$ cat src/rtl/fft_radix2_iter.sv
// Iterative radix-2 DIT FFT/IFFT. Samples load bit-reversed, one shared butterfly works in place,
// results stream out in natural order with optional per-stage halving and saturation.
module fft_radix2_iter #(
    parameter int unsigned N     = 8,
    parameter int unsigned W     = 16,
    parameter int unsigned TW    = 16,
    parameter int unsigned SCALE = 1
) (
    input  logic                clk,
    input  logic                reset,
    input  logic                in_valid,
    output logic                in_ready,
    input  logic signed [W-1:0] in_re,
    input  logic signed [W-1:0] in_im,
    input  logic                inv,
    output logic                out_valid,
    input  logic                out_ready,
    output logic signed [W-1:0] out_re,
    output logic signed [W-1:0] out_im,
    output logic                out_last,
    output logic                ovf
);
    localparam int unsigned L   = $clog2(N);
    localparam int unsigned SBW = $clog2(L);
    localparam int unsigned MW  = W + TW;
    localparam int unsigned PW  = MW + 1;
    localparam int unsigned SW  = W + 2;
    localparam logic signed [SW-1:0] MaxV = {3'b000, {(W-1){1'b1}}};
    localparam logic signed [SW-1:0] MinV = {3'b111, {(W-1){1'b0}}};
    localparam logic signed [PW-1:0] Rnd  = PW'(1 << (TW - 3));
    localparam real Pi      = 3.14159265358979323846;
    localparam real TwScale = real'(1 << (TW - 2));

    typedef enum logic [1:0] {StLoad, StCompute, StUnload} state_e;

    state_e              state_q, state_d;
    logic [L-1:0]        in_cnt_q, out_cnt_q, bfly_q;
    logic [SBW-1:0]      stage_q;
    logic                inv_q, ovf_q;
    logic signed [W-1:0] mem_re [N];
    logic signed [W-1:0] mem_im [N];

    // Twiddle ROM: cos and sin of 2*pi*k/N in Q2.(TW-2), rounded to nearest.
    logic signed [TW-1:0] rom_cos [N/2];
    logic signed [TW-1:0] rom_sin [N/2];
    for (genvar i = 0; i < N / 2; i++) begin : g_rom
        localparam real Ang  = 2.0 * Pi * real'(i) / real'(N);
        localparam real CosR = $cos(Ang) * TwScale;
        localparam real SinR = $sin(Ang) * TwScale;
        localparam int  CosI = (CosR >= 0.0) ? $rtoi(CosR + 0.5) : $rtoi(CosR - 0.5);
        localparam int  SinI = (SinR >= 0.0) ? $rtoi(SinR + 0.5) : $rtoi(SinR - 0.5);
        assign rom_cos[i] = TW'(CosI);
        assign rom_sin[i] = TW'(SinI);
    end

    function automatic logic [L-1:0] bitrev(input logic [L-1:0] v);
        logic [L-1:0] r;
        for (int unsigned i = 0; i < L; i++) begin
            r[i] = v[L-1-i];
        end
        return r;
    endfunction

    function automatic logic signed [SW-1:0] scl(input logic signed [SW-1:0] v);
        if (SCALE != 0) return (v + SW'(1)) >>> 1;
        return v;
    endfunction

    function automatic logic is_sat(input logic signed [SW-1:0] v);
        return (v > MaxV) || (v < MinV);
    endfunction

    function automatic logic signed [W-1:0] clip(input logic signed [SW-1:0] v);
        if (v > MaxV) return MaxV[W-1:0];
        if (v < MinV) return MinV[W-1:0];
        return v[W-1:0];
    endfunction

    logic load_fire, out_fire, last_bfly, last_stage;

    assign in_ready   = (state_q == StLoad);
    assign out_valid  = (state_q == StUnload);
    assign load_fire  = in_valid && in_ready;
    assign out_fire   = out_valid && out_ready;
    assign last_bfly  = (bfly_q == L'(N / 2 - 1));
    assign last_stage = (stage_q == SBW'(L - 1));
    assign out_re     = out_valid ? mem_re[out_cnt_q] : '0;
    assign out_im     = out_valid ? mem_im[out_cnt_q] : '0;
    assign out_last   = out_valid && (out_cnt_q == L'(N - 1));
    assign ovf        = ovf_q;

    always_comb begin
        state_d = state_q;
        unique case (state_q)
            StLoad:    if (load_fire && in_cnt_q == L'(N - 1)) state_d = StCompute;
            StCompute: if (last_bfly && last_stage) state_d = StUnload;
            StUnload:  if (out_fire && out_cnt_q == L'(N - 1)) state_d = StLoad;
            default:   state_d = StLoad;
        endcase
    end

    logic [L-1:0]         span, pos, top_addr, bot_addr;
    logic [L-2:0]         tw_idx;
    logic signed [TW-1:0] w_re, w_im;
    logic signed [W-1:0]  a_re, a_im, b_re, b_im;
    logic signed [MW-1:0] m_rr, m_ii, m_ri, m_ir;
    logic signed [PW-1:0] p_re_w, p_im_w;
    logic signed [SW-1:0] p_re, p_im, t_re, t_im, u_re, u_im;
    logic signed [W-1:0]  top_re, top_im, bot_re, bot_im;
    logic                 sat_any;

    always_comb begin
        span     = L'(1) << stage_q;
        pos      = bfly_q & (span - L'(1));
        top_addr = (((bfly_q >> stage_q) << stage_q) << 1) | pos;
        bot_addr = top_addr | span;
        tw_idx   = (L-1)'(pos << (L - 1 - stage_q));
        a_re     = mem_re[top_addr];
        a_im     = mem_im[top_addr];
        b_re     = mem_re[bot_addr];
        b_im     = mem_im[bot_addr];
        // Inverse uses the conjugate twiddle: +sin instead of -sin.
        w_re     = rom_cos[tw_idx];
        w_im     = inv_q ? rom_sin[tw_idx] : -rom_sin[tw_idx];
        m_rr     = MW'(w_re) * MW'(b_re);
        m_ii     = MW'(w_im) * MW'(b_im);
        m_ri     = MW'(w_re) * MW'(b_im);
        m_ir     = MW'(w_im) * MW'(b_re);
        p_re_w   = (PW'(m_rr) - PW'(m_ii) + Rnd) >>> (TW - 2);
        p_im_w   = (PW'(m_ri) + PW'(m_ir) + Rnd) >>> (TW - 2);
        p_re     = SW'(p_re_w);
        p_im     = SW'(p_im_w);
        t_re     = scl(SW'(a_re) + p_re);
        t_im     = scl(SW'(a_im) + p_im);
        u_re     = scl(SW'(a_re) - p_re);
        u_im     = scl(SW'(a_im) - p_im);
        top_re   = clip(t_re);
        top_im   = clip(t_im);
        bot_re   = clip(u_re);
        bot_im   = clip(u_im);
        sat_any  = is_sat(t_re) | is_sat(t_im) | is_sat(u_re) | is_sat(u_im);
    end

    always_ff @(posedge clk or posedge reset) begin
        if (reset) begin
            state_q   <= StLoad;
            in_cnt_q  <= '0;
            out_cnt_q <= '0;
            bfly_q    <= '0;
            stage_q   <= '0;
            inv_q     <= 1'b0;
            ovf_q     <= 1'b0;
        end else begin
            state_q <= state_d;
            if (load_fire) begin
                in_cnt_q <= in_cnt_q + L'(1);
                if (in_cnt_q == '0) begin
                    inv_q <= inv;
                    ovf_q <= 1'b0;
                end
            end
            if (state_q == StCompute) begin
                if (sat_any) ovf_q <= 1'b1;
                if (last_bfly) begin
                    bfly_q  <= '0;
                    stage_q <= last_stage ? '0 : stage_q + SBW'(1);
                end else begin
                    bfly_q <= bfly_q + L'(1);
                end
            end
            if (out_fire) out_cnt_q <= out_cnt_q + L'(1);
        end
    end

    always_ff @(posedge clk or posedge reset) begin
        if (reset) begin
            mem_re <= '{default: '0};
            mem_im <= '{default: '0};
        end else if (load_fire) begin
            mem_re[bitrev(in_cnt_q)] <= in_re;
            mem_im[bitrev(in_cnt_q)] <= in_im;
        end else if (state_q == StCompute) begin
            mem_re[top_addr] <= top_re;
            mem_im[top_addr] <= top_im;
            mem_re[bot_addr] <= bot_re;
            mem_im[bot_addr] <= bot_im;
        end
    end

endmodule

$ cat config.mk
export PLATFORM = asap7
export DESIGN_NAME = fft_radix2_iter
export DESIGN_NICKNAME = d
export VERILOG_FILES = /design/src/rtl/fft_radix2_iter.sv
export SDC_FILE = /design/constraint.sdc
export NUM_CORES = 2
export LEC_CHECK = 0
export BUFFER_PORTS_ARGS = -buffer_cell BUFx2_ASAP7_75t_R
export CORE_UTILIZATION = 43
export CORNER = TC
export CTS_BUF_LIST = BUFx8_ASAP7_75t_R
export CTS_CLUSTER_SIZE = 20
export DETAILED_ROUTE_END_ITERATION = 8
export GPL_ROUTABILITY_DRIVEN = 0
export GPL_TIMING_DRIVEN = 0
export HOLD_SLACK_MARGIN = 3.0
export PLACE_DENSITY_LB_ADDON = 0.25
export SLEW_MARGIN = 10
export SYNTH_ARGS = -nofsm -noshare
export SYNTH_HDL_FRONTEND = slang
export SYNTH_SLANG_ARGS = --single-unit
$ cat constraint.sdc
# times in ps, capacitances in fF
create_clock -name clk -period 2370 [get_ports clk]
set_input_delay 118.5 -clock clk [delete_from_list [all_inputs] [get_ports clk]]
set_output_delay 118.5 -clock clk [all_outputs]
set_load 1 [all_outputs]
# ---- Word level (Yosys, flattened, before mapping)
# Cells that the tools add are included.
dict set report totals {
  input_bits 37
  wordCells 186
  mem_bits_ro 0
  output_inout_bits 36
  latch_bits 0
  memories 0
  register_bits 271
  mem_bits_rw 0
}
dict set report classes {
  reduce_logical 19
  bitwise 11
  div_mod_pow 0
  n_mul 4
  eq_ne 9
  muxes 81
  add_sub_neg 19
  magnitude_cmp 16
  shift 4
}
# op count
set op_table {}
lappend op_table {{bitwise mux 128 bit} 6}
lappend op_table {{two-way mux 16 bit} 38}
lappend op_table {{two-way mux 128 bit} 4}
lappend op_table {{binary-select mux 16 bit (select 3 bit)} 6}
lappend op_table {{demux 16 bit (select 3 bit)} 3}
lappend op_table {{multiplier 16 x 16 -> 32 bit} 4}
lappend op_table {{adder 18 x 2 -> 18 bit, second input constant} 4}
lappend op_table {{greater-than comparator 17 x 16 -> 1 bit, second input constant} 4}
lappend op_table {{less-than comparator 17 x 16 -> 1 bit, second input constant} 4}
lappend op_table {{adder 32 x 15 -> 32 bit, second input constant} 2}
lappend op_table {{binary-select mux 16 bit (select 2 bit)} 2}
lappend op_table {{adder 16 x 18 -> 18 bit} 2}
lappend op_table {{subtractor 16 x 18 -> 18 bit} 2}
lappend op_table {{adder 32 bit} 1}
lappend op_table {{left shift 3 x 32 -> 2 bit} 1}
lappend op_table {{subtractor 32 bit} 1}
lappend op_table {{>= comparator 4 bit, second input constant} 4}
lappend op_table {{two-way mux 1 bit} 16}
lappend op_table {{negator 16 bit} 1}
lappend op_table {{NOT 3 -> 4 bit} 4}
lappend op_table {{less-than comparator 4 x 1 -> 1 bit, second input constant} 3}
lappend op_table {{adder 3 x 1 -> 3 bit, second input constant} 3}
lappend op_table {{logical AND 1 bit} 9}
lappend op_table {{two-way mux 2 bit} 4}
lappend op_table {{other kinds (25)} 35}

# ---- Longest topological paths before layout
dict set report logic_depth {
  depth_word 24
  depth_mapped 57
  ltp_nobuf 50
}

# ---- Least setup slack after synthesis
# OpenSTA, ideal clock, no wires.
dict set report synth_timing {
  kind {reg-to-reg}
  from {reg stage_q[0]}
  to {reg mem_im[117] (netlist name)}
  slack_ps 570.5
  t_required_ps 2361.6
  n_path_buf 9
  stages_incl_launch_ff 52
  arrival_time_ps 1791.2
  path_cell_list {DFFASRHQNx1 > INVx2 > BUFx3 > OR4x1 > AND3x1 > BUFx2 > BUFx2 > BUFx2 > BUFx2 > OAI21x1 > BUFx2 > AND3x1 > INVx1 > FAx1 > FAx1 > XNOR2x2 > XOR2x2 > FAx1 > [16 not listed] > OR2x2 > FAx1 > AND4x1 > AO32x1 > AO21x1 > AO221x1 > BUFx6f > AND5x1 > OR4x1 > OA21x2 > AO21x2 > AOI211x1 > OR2x2 > BUFx6f > BUFx12f > MAJx2 > AO222x2 > OA21x2}
}
dict set report synth_via {
  elab_chain_len 24
  word_cells_on_any_way 67
  cone_classes {9 x add/sub; 2 x mul; 8 x order compare; 4 x shift; 36 x mux; 6 x bitwise; 2 x reduce/logical}
}
# item line_no
set synth_lines {}
lappend synth_lines {{from (decl)} 38} ;# logic [SBW-1:0] stage_q;
lappend synth_lines {{from (signal assigned)} 166} ;# stage_q <= last_stage ? '0 : stage_q + SBW'(1);
lappend synth_lines {{left shift 1 x 2 -> 3 bit} 113} ;# span = L'(1) << stage_q;
lappend synth_lines {{subtractor 3 x 1 -> 3 bit} 114} ;# pos = bfly_q & (span - L'(1));
lappend synth_lines {{AND 3 bit} 114}
lappend synth_lines {{left shift 3 x 32 -> 2 bit} 117} ;# tw_idx = (L-1)'(pos << (L - 1 - stage_q));
lappend synth_lines {{NOT 2 -> 3 bit (not written as such)} {123, 124}}
lappend synth_lines {{binary-select mux 16 bit (select 2 bit)} 124} ;# w_im = inv_q ? rom_sin[tw_idx] : -rom_sin[tw_idx];
lappend synth_lines {{two-way mux 16 bit (not written as such) (2 in a row)} 124}
lappend synth_lines {{negator 16 bit} 124}
lappend synth_lines {{[6 not listed]} --}
lappend synth_lines {{less-than comparator 17 x 16 -> 1 bit} 75} ;# if (v < MinV) return MinV[W-1:0];
lappend synth_lines {{two-way mux 1 bit (2 in a row)} 75}
lappend synth_lines {{two-way mux 16 bit} 76} ;# return v[W-1:0];
lappend synth_lines {{two-way mux 16 bit} 75}
lappend synth_lines {{bitwise mux 128 bit} 184} ;# mem_im[top_addr] <= top_im;
lappend synth_lines {{bitwise mux 128 bit (*)} 186} ;# mem_im[bot_addr] <= bot_im;
lappend synth_lines {{two-way mux 128 bit (*)} 182} ;# end else if (state_q == StCompute) begin
lappend synth_lines {{two-way mux 128 bit (*)} 179} ;# end else if (load_fire) begin
lappend synth_lines {{to (signal, indexed assignment)} 181} ;# mem_im[bitrev(in_cnt_q)] <= in_im;
lappend synth_lines {{to (signal, indexed assignment)} 184}
lappend synth_lines {{to (signal, indexed assignment)} 186}
lappend synth_lines {{to (decl)} 41} ;# logic signed [W-1:0] mem_im [N];
# Every way passes the cells marked *; elsewhere a longest branch is shown, timed or not. The select of a mux whose other input is x is not followed.
# A chain may end at the register's enable or synchronous reset.

# ---- Worst setup path after layout
dict set report layout_timing {
  from {reg stage_q[0]}
  to {reg mem_im[56] (netlist name)}
}
# Same word-level chain as after synthesis.

==> flow_metrics.env <==
export IMPL_tritoncts="done"
export IMPL_max_slew_margin_pct=30.58
export IMPL_yosys_area_top_type_share_pct=14.77
export IMPL_crit_fanout=10
export IMPL_fp_dieW_um=46.42
export IMPL_crit_arrival_ps=2315
export IMPL_viasPerCell=10.14
export IMPL_finalCritPeriodShare_pct=94.19
export IMPL_cpMaxStageDelayCell="FAx1"
export IMPL_postCtsSetupRepairBufs=0
export IMPL_cp_start_kind="register"
export IMPL_endpoint_kind="register"
export IMPL_path_clk_slew_ps=16
export IMPL_ctsHoldBuffers=0
export IMPL_fin_crit_ps=2232
export IMPL_fillCellCount=10490
export IMPL_wire_per_inst_um=4.715
export IMPL_synthSimpleGateAreaFrac_pct=18.57
export IMPL_setup_tns_ps=0
export IMPL_ys_types=56
export IMPL_grt_usage_pct=20.39
export IMPL_tightestPinTransition_ps=222.2
export IMPL_yosysTopAreaCell="FAx1"
export IMPL_avgSynthCellArea_um2=0.1160
export IMPL_grt_m3_usage_pct=37.19
export IMPL_startpoint="stage_q[0]$_DFFE_PP0P_"
export IMPL_pin_count=73
export IMPL_ctsResizeCount=0
export IMPL_dieArea_um2=2155
export IMPL_outcome="complete, no violations"
export IMPL_clk_path_buf_depth=3
export IMPL_drv_cap=0
export IMPL_clkLatencyLatePin_ps=95
export IMPL_drt_iter0_markers=3047
export IMPL_start_util_pct=43.17
export IMPL_finalSetupViolCount=0
export IMPL_num_vias=82530
export IMPL_timing_fmax_ghz=0.4480
export IMPL_drv_slew=0
export IMPL_drtAntennaViolNets=0
export IMPL_cts_htree_levels=2
export IMPL_fin_skew_ps=9.657
export IMPL_use_m2_pct=39.52
export IMPL_area_growth_pct=4.837
export IMPL_ys_seq_area_share_pct=12.11
export IMPL_grt_m4_usage_pct=14.10
export IMPL_cts_made_buffers=37
export IMPL_synthCells=7316
export IMPL_drc=0
export IMPL_core_area_um2=1966
export IMPL_placement_io_buffers=70
export IMPL_ys_warn_count=1
export IMPL_synthesis_area_um2=848.5
export IMPL_rsz0062_at_grt="no"
export IMPL_synth_async_reset_ratio_pct=100.0
export IMPL_grt_pass1_wl_um=50350
export IMPL_cts_sinks=271
export IMPL_synth_area_top_cells="FAx1 (15%), DFFASRHQNx1 (12%), XNOR2x2 (8.5%), AO21x1 (6.4%), INVx1 (6.4%)"
export IMPL_critical_path_class="reg -> reg"
export IMPL_wirelength_um=38360
export IMPL_num_rows=164
export IMPL_hold_viol_final=0
export IMPL_diodes=0
export IMPL_path_common_cell="FAx1"
export IMPL_busiest_layer="M2"
export IMPL_nets=8352
export IMPL_hpwl_um=29670
export IMPL_drt_first_pass_iters=6
export IMPL_cpPeakStageDelay_ps=152
export IMPL_grt_overflow=0
export IMPL_drive_gt1_share_pct=35.33
export IMPL_synthAdderAreaFrac_pct=17.18
export IMPL_die_h_um=46.42
export IMPL_mostFrequentLayoutCells="INVx1 (1241), AO21x1 (623), FAx1 (614)"
export IMPL_grt_max_degree=45
export IMPL_layout_cells_most_common="INVx1"
export IMPL_hp_class="in -> async"
export IMPL_grt_pass1_vias=68200
export IMPL_synthXorXnorAreaFrac_pct=12.19
export IMPL_root_buffer="BUFx8"
export IMPL_ys_flop_type="DFFASRHQNx1"
export IMPL_synth_compound_area_share_pct=28.60
export IMPL_synth_comb_area_leader="compound AO/OA/AOI/OAI gates"
export IMPL_synth_seq_cells=271
export IMPL_r2r_start="stage_q[0]$_DFFE_PP0P_"
export IMPL_crit_required_ps=2452
## per-stage QoR
step                setup WS (ps)  hold WS (ps)  cell area (um^2)  util [%]  instances
floorplan                   570.5         55.32             860.3         -       7586
global placement            217.0         66.38             877.4     44.64       8067
detailed placement          210.7         66.57             879.9     44.77       8073
CTS                         198.5         47.61             889.5     45.26       8136
global route                108.4         41.68             889.5     45.26       8136
finish                      137.7         42.55             889.5     45.26       8136
## layout make-up
| class | count | area (um^2) | share of cell area, % |
|---|---|---|---|
| multi-input cells | 5251 | 649.5 | 73.01 |
| flip-flops and latches | 271 | 102.7 | 11.55 |
| inverters | 1244 | 54.62 | 6.140 |
| plain buffers | 549 | 41.66 | 4.683 |
| well taps | 411 | 11.98 | 1.347 |
| tie cells | 271 | 11.85 | 1.333 |
| clock buffers | 51 | 8.923 | 1.003 |
| repair buffers | 76 | 7.611 | 0.8556 |
| clock inverters | 12 | 0.6707 | 0.07540 |
## sequential cells by signal, summed over array words and instances, names as in the netlist
register,flops
mem_im,128
state_q,2
ovf,1
bfly_q,3
in_cnt_q,3
mem_re,128
out_cnt_q,3
stage_q,2
inv_q,1
## cells in the mapped netlist, types with 6 or more instances
| master | count |
|---|---|
| OA21x2 | 257 |
| AOI21x1 | 101 |
| DFFASRHQNx1 | 271 |
| BUFx2 | 513 |
| AO31x2 | 11 |
| OR3x1 | 229 |
| OR2x2 | 132 |
| OAI21x1 | 82 |
| XOR2x2 | 186 |
| AO22x1 | 53 |
| AOI22x1 | 17 |
| OAI22x1 | 20 |
| AND4x1 | 62 |
| OA22x2 | 14 |
| AO221x1 | 161 |
| OA211x2 | 316 |
| XNOR2x1 | 6 |
| BUFx6f | 11 |
| XNOR2x2 | 451 |
| AOI211x1 | 12 |
| OA31x2 | 12 |
| BUFx3 | 19 |
| AO32x1 | 217 |
| OR5x1 | 10 |
| AND5x1 | 12 |
| OR4x1 | 41 |
| OA222x2 | 115 |
| AO211x2 | 16 |
| FAx1 | 614 |
| NOR3x1 | 9 |
| NAND3x1 | 10 |
| INVx1 | 1236 |
| AO21x1 | 623 |
| NOR2x1 | 220 |
| MAJx2 | 156 |
| AO222x2 | 37 |
| AND2x2 | 313 |
| AND3x1 | 268 |
| NAND2x1 | 441 |
## critical path, delay by kind of cell (launching register included)
family | cells | cell delay (ps)
adder cells (fa/ha/maj) | 9 | 578
buffers and inverters | 15 | 537
AO/OA/AOI/OAI | 13 | 418
AND/OR/NAND/NOR | 9 | 324
XOR/XNOR | 5 | 223
flip-flops | 1 | 89
## routing by layer
| metal | part of all wire [%] | routed length, um |
|---|---|---|
| M7 | 0.42 | 161 |
| M6 | 1.6 | 596 |
| M5 | 8.1 | 3096 |
| M4 | 21 | 8179 |
| M3 | 43 | 16340 |
| M2 | 26 | 9985 |
## worst paths after layout
path	to	slack (ps)	depth (start not counted)
worst max register to register	mem_im[56]$_DFFE_PP0P_	138	51
worst min-delay path	mem_im[25]$_DFFE_PP0P_	43	2
min in group clk	mem_re[28]$_DFFE_PP0P_	63	2
max in group asynchronous	mem_re[100]$_DFFE_PP0P_	2135	5
worst min register to register	ovf$_DFF_PP0_	64	1
worst max-delay path	mem_im[56]$_DFFE_PP0P_	138	51
## cells by family after synthesis
logic type,after synthesis
other,1
buffers and inverters,1793
flip-flops,271
adder cells (fa/ha/maj),770
AND/OR/NAND/NOR,1754
AO/OA/AOI/OAI,2083
XOR/XNOR,644
Power is left out: the tool's default activity adds up to more than one toggle a clock period on the data nets, which glitch-free logic cannot reach.
